==> src/rtl/mem_port_arbiter_if.sv <==
// mem_port_arbiter_if: groups the fetch, load/store and memory-side signals
// of the memory port arbiter.
//   slave  modport: arbiter view (takes requests and mem_rdata, drives grants,
//                   read returns and the memory address/write pins)
//   master modport: pipeline/memory view (the opposite directions)
`ifndef ISIZE
`define ISIZE 16
`endif
`ifndef DSIZE
`define DSIZE 16
`endif

interface mem_port_arbiter_if #(
    parameter int AW = `ISIZE,
    parameter int DW = `DSIZE
);
    logic          i_req;
    logic [AW-1:0] i_addr;
    logic          i_gnt;
    logic          i_rvalid;
    logic [DW-1:0] i_rdata;

    logic          d_req;
    logic          d_we;
    logic [AW-1:0] d_addr;
    logic [DW-1:0] d_wdata;
    logic          d_gnt;
    logic          d_rvalid;
    logic [DW-1:0] d_rdata;

    logic [AW-1:0] mem_addr;
    logic          mem_wen;
    logic [DW-1:0] mem_wdata;
    logic [DW-1:0] mem_rdata;

    modport slave (
        input  i_req, i_addr,
        output i_gnt, i_rvalid, i_rdata,
        input  d_req, d_we, d_addr, d_wdata,
        output d_gnt, d_rvalid, d_rdata,
        output mem_addr, mem_wen, mem_wdata,
        input  mem_rdata
    );

    modport master (
        output i_req, i_addr,
        input  i_gnt, i_rvalid, i_rdata,
        output d_req, d_we, d_addr, d_wdata,
        input  d_gnt, d_rvalid, d_rdata,
        input  mem_addr, mem_wen, mem_wdata,
        output mem_rdata
    );
endinterface

==> src/rtl/mem_port_arbiter.sv <==
// mem_port_arbiter: shares one single-port memory between instruction fetch
// (I) and load/store (D). One grant per cycle; D wins contention until fetch
// has been denied STARVE_MAX consecutive cycles. Read data returns one cycle
// after the grant, qualified by the owner's rvalid.
// Ports:
//   clk  rising-edge clock
//   rst  asynchronous active-high reset
//   bus  mem_port_arbiter_if.slave (requests, grants, read returns, memory pins)
`ifndef ISIZE
`define ISIZE 16
`endif
`ifndef DSIZE
`define DSIZE 16
`endif

module mem_port_arbiter #(
    parameter int AW         = `ISIZE,
    parameter int DW         = `DSIZE,
    parameter int STARVE_MAX = 3
) (
    input  logic               clk,
    input  logic               rst,
    mem_port_arbiter_if.slave  bus
);
    typedef enum logic [1:0] {
        OWN_NONE = 2'd0,
        OWN_I    = 2'd1,
        OWN_D    = 2'd2
    } owner_t;

    localparam logic [3:0] STARVE_LIM = 4'(STARVE_MAX);

    owner_t        owner, owner_next;
    logic [3:0]    starve_cnt, starve_next;
    logic          grant_i, grant_d;
    logic [AW-1:0] addr_sel;
    logic          wen_sel;
    logic [DW-1:0] wdata_sel;

    always_ff @(posedge clk or posedge rst) begin
        if (rst) begin
            owner      <= OWN_NONE;
            starve_cnt <= '0;
        end else begin
            owner      <= owner_next;
            starve_cnt <= starve_next;
        end
    end

    always_comb begin
        grant_i     = 1'b0;
        grant_d     = 1'b0;
        owner_next  = OWN_NONE;
        starve_next = '0;
        addr_sel    = '0;
        wen_sel     = 1'b0;
        wdata_sel   = '0;

        // Nothing is granted while in reset, which also keeps mem_wen low.
        if (!rst) begin
            if (bus.i_req && (!bus.d_req || starve_cnt >= STARVE_LIM))
                grant_i = 1'b1;
            else if (bus.d_req)
                grant_d = 1'b1;
        end

        if (grant_i) begin
            owner_next = OWN_I;
            addr_sel   = bus.i_addr;
        end else if (grant_d) begin
            owner_next = bus.d_we ? OWN_NONE : OWN_D;
            addr_sel   = bus.d_addr;
            wen_sel    = bus.d_we;
            wdata_sel  = bus.d_wdata;
            // Fetch only loses when D wins with the count below the limit,
            // so the increment can never pass STARVE_MAX.
            if (bus.i_req)
                starve_next = starve_cnt + 4'd1;
        end
    end

    assign bus.i_gnt     = grant_i;
    assign bus.d_gnt     = grant_d;
    assign bus.mem_addr  = addr_sel;
    assign bus.mem_wen   = wen_sel;
    assign bus.mem_wdata = wdata_sel;

    assign bus.i_rvalid  = (owner == OWN_I);
    assign bus.d_rvalid  = (owner == OWN_D);
    assign bus.i_rdata   = bus.mem_rdata;
    assign bus.d_rdata   = bus.mem_rdata;
endmodule

==> src/flat_wrapper.sv <==
// flat-port wrapper written by rule: the top's interface ports become plain ports
module mem_port_arbiter_flat 
#(
    parameter int AW         = `ISIZE,
    parameter int DW         = `DSIZE,
    parameter int STARVE_MAX = 3
)
  (clk, rst, bus_i_req, bus_i_addr, bus_i_gnt, bus_i_rvalid, bus_i_rdata, bus_d_req, bus_d_we, bus_d_addr, bus_d_wdata, bus_d_gnt, bus_d_rvalid, bus_d_rdata, bus_mem_addr, bus_mem_wen, bus_mem_wdata, bus_mem_rdata);
  mem_port_arbiter_if #(.AW(AW), .DW(DW)) bus_i ();
  input  logic clk;
  input  logic rst;
  input wire logic [$bits(bus_i.i_req)-1:0] bus_i_req;
  input wire logic [$bits(bus_i.i_addr)-1:0] bus_i_addr;
  output wire logic [$bits(bus_i.i_gnt)-1:0] bus_i_gnt;
  output wire logic [$bits(bus_i.i_rvalid)-1:0] bus_i_rvalid;
  output wire logic [$bits(bus_i.i_rdata)-1:0] bus_i_rdata;
  input wire logic [$bits(bus_i.d_req)-1:0] bus_d_req;
  input wire logic [$bits(bus_i.d_we)-1:0] bus_d_we;
  input wire logic [$bits(bus_i.d_addr)-1:0] bus_d_addr;
  input wire logic [$bits(bus_i.d_wdata)-1:0] bus_d_wdata;
  output wire logic [$bits(bus_i.d_gnt)-1:0] bus_d_gnt;
  output wire logic [$bits(bus_i.d_rvalid)-1:0] bus_d_rvalid;
  output wire logic [$bits(bus_i.d_rdata)-1:0] bus_d_rdata;
  output wire logic [$bits(bus_i.mem_addr)-1:0] bus_mem_addr;
  output wire logic [$bits(bus_i.mem_wen)-1:0] bus_mem_wen;
  output wire logic [$bits(bus_i.mem_wdata)-1:0] bus_mem_wdata;
  input wire logic [$bits(bus_i.mem_rdata)-1:0] bus_mem_rdata;
  assign bus_i.i_req = bus_i_req;
  assign bus_i.i_addr = bus_i_addr;
  assign bus_i_gnt = bus_i.i_gnt;
  assign bus_i_rvalid = bus_i.i_rvalid;
  assign bus_i_rdata = bus_i.i_rdata;
  assign bus_i.d_req = bus_d_req;
  assign bus_i.d_we = bus_d_we;
  assign bus_i.d_addr = bus_d_addr;
  assign bus_i.d_wdata = bus_d_wdata;
  assign bus_d_gnt = bus_i.d_gnt;
  assign bus_d_rvalid = bus_i.d_rvalid;
  assign bus_d_rdata = bus_i.d_rdata;
  assign bus_mem_addr = bus_i.mem_addr;
  assign bus_mem_wen = bus_i.mem_wen;
  assign bus_mem_wdata = bus_i.mem_wdata;
  assign bus_i.mem_rdata = bus_mem_rdata;
  mem_port_arbiter #(.AW(AW), .DW(DW), .STARVE_MAX(STARVE_MAX)) u_core (.clk(clk), .rst(rst), .bus(bus_i));
endmodule
==> config.mk <==
export PLATFORM = asap7
export DESIGN_NAME = mem_port_arbiter_flat
export DESIGN_NICKNAME = d
export VERILOG_FILES = /design/src/rtl/mem_port_arbiter_if.sv /design/src/rtl/mem_port_arbiter.sv /design/src/flat_wrapper.sv
export SDC_FILE = /design/constraint.sdc
export NUM_CORES = 1
export LEC_CHECK = 0
export BUFFER_PORTS_ARGS = -buffer_cell BUFx2_ASAP7_75t_R
export CAP_MARGIN = 5
export CORE_AREA = 1.2 1.2 7.4 7.6
export CORNER = TC
export DETAILED_ROUTE_END_ITERATION = 10
export DIE_AREA = 0 0 8.6 8.8
export GPL_ROUTABILITY_DRIVEN = 0
export PLACE_DENSITY = 0.79
export SYNTH_ARGS = -nofsm -noshare
export SYNTH_HDL_FRONTEND = slang
export SYNTH_SLANG_ARGS = --single-unit
==> constraint.sdc <==
# times in ps, capacitances in fF
create_clock -name clk -period 220 [get_ports clk]
set_input_delay 55 -clock clk [delete_from_list [all_inputs] [get_ports clk]]
set_output_delay 55 -clock clk [all_outputs]
set_load 10 [all_outputs]
==> metrics.yaml, run 1 <==
status: "finished with violations"
violations: "setup timing"
clk_pin_slew_worst_paths_ps: 9
htreeDepth: 1
worstMarginPinSlew_ps: 54.2
cellLeakagePower_nw: 25.7
synth.top_cell.area_share: 0.270
cp_common_cell: "BUFx6f"
final_cell_area_um2: 20.2
avgSynthCellArea_um2: 0.101
cpPeakStageDelay_ps: 59
yosys.cell_types.count: 16
crit_arrival_ps: 252
reg2reg_depth: 6
setup_viol: 36
final_layout_size_suffix_gt1_frac: 0.915
yosysTopAreaCell: "BUFx2"
drt-m2-wl_um: 114
timing.fmax_mhz: 3250
placed_cell_area_um2: 15.9
skew_ps: 1.05
die_h_um: 8.80
via_count: 1165
relSlewSlack: 0.831
cp-start-kind: "flop"
final_common_cell: "BUFx2"
wl_m3_um: 155
grt_pass1_wl_um: 588
area_growth_pct: 120
grt_pass1_vias: 1182
r2r-end: "u_core.starve_cnt[0]$_DFF_PP0_"
power_density_nw_per_um2: 7310
timing.final.ws_setup_ps: -87.5
maxCapViolations: 0
cts_hold_buf: 0
mostFrequentLayoutCells: "56 x BUFx2, 23 x BUFx6f, 20 x BUFx3"
grt_max_degree: 18
end_kind: "output port"
fin_crit_ps: 307
io_pins: 138
crit_required_ps: 165
die_x_um: 8.60
crit_type: "reg2out"
synth_seq_cells: 4
track_usage: 0.0614
cts_root_buf: "BUFx2"
r2r_start: "u_core.starve_cnt[0]$_DFF_PP0_"
layout.cells.non_filler: 211
fin_nets: 236
firstDrtPassIters: 2
vdd_drop_max_v: 0.00151
yosysSeqAreaShare: 0.165
worst_path_max_delay_cell: "DFFASRHQNx1"
r2r_slack_ps: -0.3
final_max_slew_viol_count: 0
numClockSinks: 4
drtIter0Drc: 9
core_area_um2: 38.2
avgRoutedWirePerCell_um: 1.90
die-area_um2: 75.7
cts_tree: "built"
overflow: 0
hold_slack_ps: 39.2
rows: 23
diodes: 0
worstPathCellList: "OR2x2 > OA211x2 > BUFx6f > AO32x2 > BUFx6f"
yosys_warnings: 1
wl_m4_um: 68
yosys-top-cells-area: "BUFx2 27%, AO32x1 20%, AND2x2 20%"
crit_start: "u_core.starve_cnt[0]$_DFF_PP0_"
drc: 0
min_period_over_period: 1.40
cp_max_fo: 9
initial_core_util: 0.240
max-clock-path-buffers: 2
tns_ps: -2889
routed_wl_um: 401
routed_via_density: 5.52
crit_end: "bus_mem_addr[13]"
clkLatencyLatePin_ps: 34
cts_inserted_buffers: 3
rsz0062_at_grt: "yes"
finalHoldViolations: 0
hold_class: "in2async"
netlist_area_um2: 9.19
dp.cells: 200
dp_hpwl_um: 308
synth_cells: 91
postLayoutCoreUtil: 0.529
ant_nets: 0
place.port_buffers: 89
power breakdown:
part | total (mW) | switching [mW] | leakage, nW | internal [mW]
sequential | 0.0143 | 0.000348 | 0.594 | 0.0140
combinational | 0.112 | 0.0582 | 24.9 | 0.0533
clock | 0.0220 | 0.00828 | 0.205 | 0.0137
total | 0.148 | 0.0668 | 25.7 | 0.0809
worst min path at each step:
stage               start  slack [ps]                             end
detailed placement    rst          75  u_core.starve_cnt[1]$_DFF_PP0_
global route          rst          38  u_core.starve_cnt[1]$_DFF_PP0_
CTS                   rst          38  u_core.starve_cnt[1]$_DFF_PP0_
floorplan             rst          37       u_core.owner[0]$_DFF_PP0_
finish                rst          39  u_core.starve_cnt[1]$_DFF_PP0_
global placement      rst          75  u_core.starve_cnt[1]$_DFF_PP0_
flip-flops by register name, indices dropped and copies added, names as in the netlist:
name and flops:
u_core.owner 2, u_core.starve_cnt 2
worst max-delay path, delay by kind of cell (launching register included):
family,cells,cell delay (ps)
compound gates,2,78
buf+inv,2,49
flops,1,59
simple gates,1,29
synth_stat cells:
cell	count
DFFASRHQNx1	4
AND3x1	2
BUFx6f	2
NAND2x1	1
AND2x2	21
XOR2x2	1
OR2x2	1
INVx1	3
INVx5	1
BUFx3	1
NOR2x1	1
TIEHIx1	1
AO32x1	16
BUFx4f	1
OA211x2	1
BUFx2	34
per-layer routing:
metal	part of all wire	track usage	up-vias
M1	-	-	426
M5	0.15	0.0546	6
M4	0.17	0.0496	94
M2	0.28	0.0964	520
M3	0.39	0.107	119
M7	0	0	-
M6	0	0.00166	0
timing repair:
| item | in CTS | in global routing |
|---|---|---|
| gates cloned | 1 | 1 |
| gates resized for setup | 99 | 4 |
| setup buffers | 3 | 3 |
| pin swaps | 6 | 1 |
| setup endpoints to repair | 35 | 36 |
kinds of logic after synthesis:
group | synth area share
AO/OA/AOI/OAI | 0.216
flip-flops | 0.165
buffers and inverters | 0.349
XOR/XNOR | 0.0175
AND/OR/NAND/NOR | 0.248
other | 0.00476
metrics by stage:
step / setup WS [ps] / power [mW]
2_1_floorplan: -54.1 / 0.117
3_3_place_gp: -69.5 / 0.103
3_5_place_dp: -70.4 / 0.103
4_1_cts: -88.0 / 0.146
5_1_grt: -95.1 / 0.153
6_report: -87.5 / 0.148
layout make-up:
cell class / instances / area (um2)
multi-input cells: 44 / 5.29
fillers: 190 / 18.0
well taps: 46 / 1.34
inverters: 4 / 0.233
clock buffers: 3 / 0.219
repair buffers: 106 / 11.4
tie cells: 4 / 0.175
flip-flops and latches: 4 / 1.52
No activity file was read; power rests on OpenSTA's default activity.
==> run 2: changes to the inputs <==
ABC_AREA = 1   (was default)
CORE_AREA = 1.2 1.2 7.7 7.9   (was 1.2 1.2 7.4 7.6)
DIE_AREA = 0 0 8.9 9.1   (was 0 0 8.6 8.8)
PLACE_DENSITY = 0.8   (was 0.79)
==> run 2 against run 1 <==
  * The flow still finishes with violations (setup timing)
  * Sequential power barely moved
  * Clock skew grew 0.15 ps
  * Sequential share of layout area shrank 1.3 points
  * Non-clock buffer count decreased by 1
  * Register-to-register slack better by 12 ps
  * Die area increased by 7.0%
  * Cell count is 15% higher
  * Via count increased by 0.69%
  * Setup slack better by 15 ps
  * Design area up 21%
  * Flip-flop and latch count is the same
  * Synthesized cell count increased by 32%
==> metrics.yaml, run 2 <==
status: "finished with violations"  # unchanged
violations: "setup timing"  # unchanged
crit_arrival_ps: 238  # was 252 ps
finalHoldViolations: 0  # unchanged
yosys.cell_types.count: 16  # unchanged
pwr-share-comb: 0.771  # was 0.755
p_sw_mw: 0.0741  # was 0.0668 mW
clk_pin_slew_worst_paths_ps: 10  # was 9 ps
final_layout_size_suffix_gt1_frac: 0.723  # was 0.915
synth.most_common_cell: "BUFx2"  # unchanged
setup_viol: 35  # was 36
via_count: 1173  # was 1165
grt_pass1_wl_um: 559  # was 588 um
yosys-top-cells-area: "BUFx2 20%, OAI21x1 17%, DFFASRHQNx1 13%"  # was BUFx2 27%, AO32x1 20%, AND2x2 20%
max-clock-path-buffers: 2  # unchanged
initial_core_util: 0.281  # was 0.240
overflow: 0  # unchanged
mostFrequentLayoutCells: "56 x BUFx2, 22 x BUFx6f, 18 x INVx1"  # was 56 x BUFx2, 23 x BUFx6f, 20 x BUFx3
final_max_slew_viol_count: 0  # unchanged
routed_via_density: 4.83  # was 5.52
p_sw_frac: 0.469  # was 0.452
postLayoutCoreUtil: 0.589  # was 0.529
timing.fmax_mhz: 3420  # was 3250 MHz
die_h_um: 9.10  # was 8.80 um
p_int_mw: 0.0838  # was 0.0809 mW
rows: 24  # was 23
rsz0062_at_grt: "yes"  # unchanged
seq_power_share: 0.089  # was 0.097
yosys_warnings: 1  # unchanged
place.port_buffers: 89  # unchanged
cp-start-kind: "flop"  # unchanged
p_total_mw: 0.158  # was 0.148 mW
core_area_um2: 41.6  # was 38.2 um2
timing.final.ws_setup_ps: -72.6  # was -87.5 ps
yosysTopAreaCell: "BUFx2"  # unchanged
numClockSinks: 4  # unchanged
pre_cts_slack_ps: -50.8  # was -70.4 ps
cts_root_buf: "BUFx2"  # unchanged
track_usage: 0.0546  # was 0.0614
min_period_over_period: 1.33  # was 1.40
hold_class: "in2async"  # unchanged
cts_inserted_buffers: 3  # unchanged
avgRoutedWirePerCell_um: 1.56  # was 1.90 um
firstDrtPassIters: 2  # unchanged
htreeDepth: 1  # unchanged
async_flop_share: 1.00  # unchanged
cellLeakagePower_nw: 33.9  # was 25.7 nW
die-area_um2: 81.0  # was 75.7 um2
dp_hpwl_um: 303  # was 308 um
avgSynthCellArea_um2: 0.0974  # was 0.101 um2
crit_required_ps: 165  # about the same
netlist_area_um2: 11.7  # was 9.19 um2
maxCapViolations: 0  # unchanged
io_pins: 138  # unchanged
crit_type: "reg2out"  # unchanged
die_x_um: 8.90  # was 8.60 um
synth_seq_cells: 4  # unchanged
reg_top3: "u_core.owner: 2 flops, u_core.starve_cnt: 2 flops"  # unchanged
cts_tree: "built"  # unchanged
area_growth_pct: 110  # was 120%
fin_nets: 266  # was 236
synthTopCellsByCount: "32 x BUFx2, 19 x INVx1, 17 x NAND2x1, 17 x OAI21x1, 10 x AND2x2"  # was 34 x BUFx2, 21 x AND2x2, 16 x AO32x1, 4 x DFFASRHQNx1, 3 x INVx1
drc: 0  # unchanged
synth_cells: 120  # was 91
drtIter0Drc: 8  # was 9
clkLatencyLatePin_ps: 34  # about the same
skew_ps: 1.20  # was 1.05 ps
worstMarginPinSlew_ps: 50.5  # was 54.2 ps
grt_pass1_vias: 1252  # was 1182
grt_max_degree: 23  # was 18
synth.top_cell.area_share: 0.200  # was 0.270
power_density_nw_per_um2: 6440  # was 7310 nW/um2
vdd_drop_max_v: 0.00121  # was 0.00151 V
fin_crit_ps: 293  # was 307 ps
cp_max_fo: 11  # was 9
routed_wl_um: 380  # was 401 um
yosysSeqAreaShare: 0.130  # was 0.165
diodes: 0  # unchanged
final_common_cell: "BUFx2"  # unchanged
synth-main-ff-cell: "DFFASRHQNx1"  # unchanged
pwr-share-clk: 0.140  # was 0.149
end_kind: "output port"  # unchanged
ant_nets: 0  # unchanged
relSlewSlack: 0.842  # was 0.831
run 2: critical path, cell delays in order, from the launching register on:
cell,delay [ps]
DFFASRHQNx1,63
OAI21x1,23
AOI21x1,20
BUFx10,35
NAND2x2,17
OAI21x1,14
BUFx6f,24
run 2: cell type report:
type                    count  area, um2
fillers                   200       17.1
repair buffers            105       12.8
multi-input cells          59       7.46
flip-flops and latches      4       1.52
well taps                  48       1.40
inverters                  20      0.948
clock buffers               3      0.219
tie cells                   4      0.175
run 2: worst paths after layout:
| check | start | end | slack (ps) | cells past startpoint |
|---|---|---|---|---|
| max in group asynchronous | rst | u_core.owner[1]$_DFF_PP0_ | 163 | 3 |
| min | rst | u_core.starve_cnt[0]$_DFF_PP0_ | 39 | 3 |
| max reg2reg | u_core.starve_cnt[0]$_DFF_PP0_ | u_core.starve_cnt[1]$_DFF_PP0_ | 12 | 6 |
| min reg2reg | u_core.starve_cnt[0]$_DFF_PP0_ | u_core.starve_cnt[0]$_DFF_PP0_ | 88 | 2 |
| max | u_core.starve_cnt[1]$_DFF_PP0_ | bus_mem_addr[13] | -73 | 6 |
| min in group clk | bus_d_we | u_core.owner[1]$_DFF_PP0_ | 49 | 3 |
run 2: cells by family (layout without fill, tap and decap cells):
| kind of cell | Yosys count | in the layout | share of synthesized area |
|---|---|---|---|
| AO/OA/AOI/OAI | 18 | 18 | 0.180 |
| AND/OR/NAND/NOR | 40 | 40 | 0.350 |
| XOR/XNOR | 1 | 1 | 0.0137 |
| other | 1 | 4 | 0.00374 |
| flip-flops | 4 | 4 | 0.130 |
| buffers and inverters | 56 | 128 | 0.323 |
run 2: metal layers:
metal | up-vias | share of wire | wire [um] | global-route usage
M1 | 470 | - | - | -
M2 | 499 | 0.28 | 108 | 0.0796
M3 | 102 | 0.42 | 160 | 0.107
M4 | 90 | 0.15 | 57 | 0.0393
M5 | 12 | 0.14 | 52 | 0.0439
M6 | 0 | 0.0026 | 1 | 0.00330
M7 | - | 0 | 0 | 0
run 2: repair_timing:
item,in CTS,in global routing
setup buffers,2,3
gates cloned,0,2
endpoints found under the setup margin,35,36
pin swaps,1,8
hold buffers,0,0
gates resized for setup,122,18
run 2: stage by stage:
| stage | cells | hold WS, ps | setup TNS, ps | instance area [um2] |
|---|---|---|---|---|
| 6_report | 243 | 39.3 | -2234 | 24.5 |
| 3_3_place_gp | 233 | 75.7 | -1532 | 18.3 |
| 2_1_floorplan | 123 | 38.0 | -1490 | 12.3 |
| 5_1_grt | 243 | 39.8 | -2500 | 24.5 |
| 4_1_cts | 238 | 37.9 | -2125 | 23.3 |
| 3_5_place_dp | 233 | 75.4 | -1552 | 18.3 |
run 2: power by group through the flow:
| stage | sequential, mW | combinational (mW) | clock [mW] |
|---|---|---|---|
| floorplan | 0.0143 | 0.104 | 0 |
| global placement | 0.0143 | 0.0915 | 0 |
| detailed placement | 0.0143 | 0.0921 | 0 |
| CTS | 0.0140 | 0.116 | 0.0222 |
| global route | 0.0141 | 0.125 | 0.0229 |
| finish | 0.0140 | 0.122 | 0.0221 |
==> run 3: changes to the inputs <==
CELL_PAD_IN_SITES_DETAIL_PLACEMENT = 0   (was default)
CELL_PAD_IN_SITES_GLOBAL_PLACEMENT = 1   (was default)
CORE_AREA = 1.2 1.2 9.6 9.8   (was 1.2 1.2 7.7 7.9)
DIE_AREA = 0 0 10.8 11   (was 0 0 8.9 9.1)
==> run 3 against run 2 <==
  * The flow still finishes with violations (setup timing)
  * Clock power decreased by 2%
  * Power down 8.9%
  * First-iteration DRC count is 88% higher
  * Die area rose by 47%
  * Sequential share of layout area is 0.72 points higher
  * Design area shrank 10%
  * Global-route usage down 1.6 points
  * Clock-buffer cell count unchanged
  * Cell count rose by 3.7%
  * Flip-flop and latch count is the same
  * Hold slack got worse by 0.82 ps
  * Highest routed layer unchanged
==> metrics.yaml, run 3 (synthesis results as in run 2) <==
cp_max_fo: 10  # was 11
grt_pass1_vias: 1256  # was 1252
clk_pin_slew_worst_paths_ps: 9  # was 10 ps
cts_tree: "built"  # unchanged
clkLatencyLatePin_ps: 34  # about the same
r2r-end: "u_core.owner[0]$_DFF_PP0_"  # was u_core.starve_cnt[1]$_DFF_PP0_
numClockSinks: 4  # unchanged
ant_nets: 0  # unchanged
p_total_mw: 0.144  # was 0.158 mW
area_growth_pct: 87.7  # was 110%
place.port_buffers: 89  # unchanged
drt-m2-wl_um: 105  # was 108 um
final_max_slew_viol_count: 0  # unchanged
track_usage: 0.0388  # was 0.0546
fin_nets: 261  # was 266
worstMarginPinSlew_ps: 52.1  # was 50.5 ps
skew_ps: 0.850  # was 1.20 ps
finalHoldViolations: 0  # unchanged
grt_pass1_wl_um: 580  # was 559 um
end_kind: "output port"  # unchanged
hold_slack_ps: 38.5  # was 39.3 ps
die_h_um: 11  # was 9.10 um
violations: "setup timing"  # unchanged
wl_m3_um: 148  # was 160 um
diodes: 0  # unchanged
htreeDepth: 1  # unchanged
die-area_um2: 119  # was 81.0 um2
relSlewSlack: 0.837  # was 0.842
final_cell_area_um2: 21.9  # was 24.5 um2
avgRoutedWirePerCell_um: 1.52  # was 1.56 um
io_pins: 138  # unchanged
firstDrtPassIters: 2  # unchanged
crit_required_ps: 165  # about the same
status: "finished with violations"  # unchanged
initial_core_util: 0.168  # was 0.281
crit_type: "reg2out"  # unchanged
reg2reg_depth: 6  # unchanged
min_period_over_period: 1.33  # about the same
wl_m4_um: 81  # was 57 um
maxCapViolations: 0  # unchanged
via_count: 1147  # was 1173
mostFrequentLayoutCells: "66 x BUFx2, 20 x BUFx6f, 18 x INVx1"  # was 56 x BUFx2, 22 x BUFx6f, 18 x INVx1
rsz0062_at_grt: "yes"  # unchanged
hold_class: "in2async"  # unchanged
rows: 31  # was 24
max-clock-path-buffers: 2  # unchanged
drc: 0  # unchanged
dp_hpwl_um: 328  # was 303 um
crit_arrival_ps: 238  # about the same
cts_inserted_buffers: 3  # unchanged
final_layout_size_suffix_gt1_frac: 0.663  # was 0.723
vdd_drop_max_v: 0.000710  # was 0.00121 V
cellLeakagePower_nw: 26.8  # was 33.9 nW
crit_end: "bus_mem_wdata[4]"  # was bus_mem_addr[13]
final_common_cell: "BUFx2"  # unchanged
cts_root_buf: "BUFx2"  # unchanged
timing.fmax_mhz: 3410  # was 3420 MHz
placed_cell_area_um2: 18.8  # was 18.3 um2
core_area_um2: 69.6  # was 41.6 um2
routed_wl_um: 384  # was 380 um
fin_crit_ps: 293  # about the same
setup_viol: 35  # unchanged
power_density_nw_per_um2: 6560  # was 6440 nW/um2
grt_max_degree: 15  # was 23
reg_top3: "u_core.owner: 2 flops, u_core.starve_cnt: 2 flops"  # unchanged
routed_via_density: 4.55  # was 4.83
crit_start: "u_core.starve_cnt[0]$_DFF_PP0_"  # was u_core.starve_cnt[1]$_DFF_PP0_
timing.final.ws_setup_ps: -73.1  # was -72.6 ps
overflow: 0  # unchanged
r2r_start: "u_core.starve_cnt[0]$_DFF_PP0_"  # unchanged
r2r_slack_ps: 25  # was 12 ps
tns_ps: -2271  # was -2234 ps
die_x_um: 10.8  # was 8.90 um
cp-start-kind: "flop"  # unchanged
drtIter0Drc: 15  # was 8
[run 3: cell count changes in the layout (fill, tap and decap cells not counted), sizes merged]
cell / delta
BUF: -5
[run 3: power breakdown]
part | internal, mW | switching, mW | total, mW
combinational | 0.0470 | 0.0611 | 0.108
sequential | 0.0137 | 0.000356 | 0.0141
clock | 0.0137 | 0.00805 | 0.0217
total | 0.0743 | 0.0695 | 0.144
[run 3: metal layers]
| layer | vias up | share of wire | GRT usage |
|---|---|---|---|
| M7 | - | 0 | 0 |
| M6 | 0 | 0.0026 | 0.00111 |
| M5 | 6 | 0.13 | 0.0336 |
| M4 | 90 | 0.21 | 0.0355 |
| M3 | 102 | 0.39 | 0.0684 |
| M2 | 489 | 0.27 | 0.0566 |
| M1 | 460 | - | - |
[run 3: critical path, stage by stage (launching register included)]
cell and delay (ps):
DFFASRHQNx1 62, OAI21x1 22, AOI21x1 20, BUFx3 35, AND2x4 26, BUFx2 34
[run 3: repair_timing]
action	in CTS	in global routing
setup buffers	1	0
pin swaps	0	0
hold buffers	0	0
endpoints found under the setup margin	35	36
gates resized for setup	83	2
[run 3: per-stage QoR]
stage | instances | util | worst slack [ps]
after global routing | 252 | 0.315 | -81.7
after detailed placement | 248 | 0.270 | -49.5
after floorplan | 123 | - | -55.9
after global placement | 248 | 0.270 | -47.8
final | 252 | 0.315 | -73.1
after CTS | 252 | 0.314 | -73.0
[run 3: final cells by class]
type,count,area (um2)
tie,4,0.175
inverter,20,0.948
timing repair buffer,100,10.4
tap,62,1.81
fill,318,47.7
multi-input combinational,59,6.88
sequential,4,1.52
clock buffer,3,0.219
[run 3: how the worst min path moves through the flow]
stage	depth (start not counted)	slack (ps)	endpoint	startpoint
finish	3	39	u_core.owner[0]$_DFF_PP0_	rst
floorplan	1	38	u_core.owner[0]$_DFF_PP0_	rst
global route	3	38	u_core.owner[0]$_DFF_PP0_	rst
CTS	3	38	u_core.owner[0]$_DFF_PP0_	rst
global placement	3	75	u_core.starve_cnt[1]$_DFF_PP0_	rst
detailed placement	3	75	u_core.starve_cnt[0]$_DFF_PP0_	rst
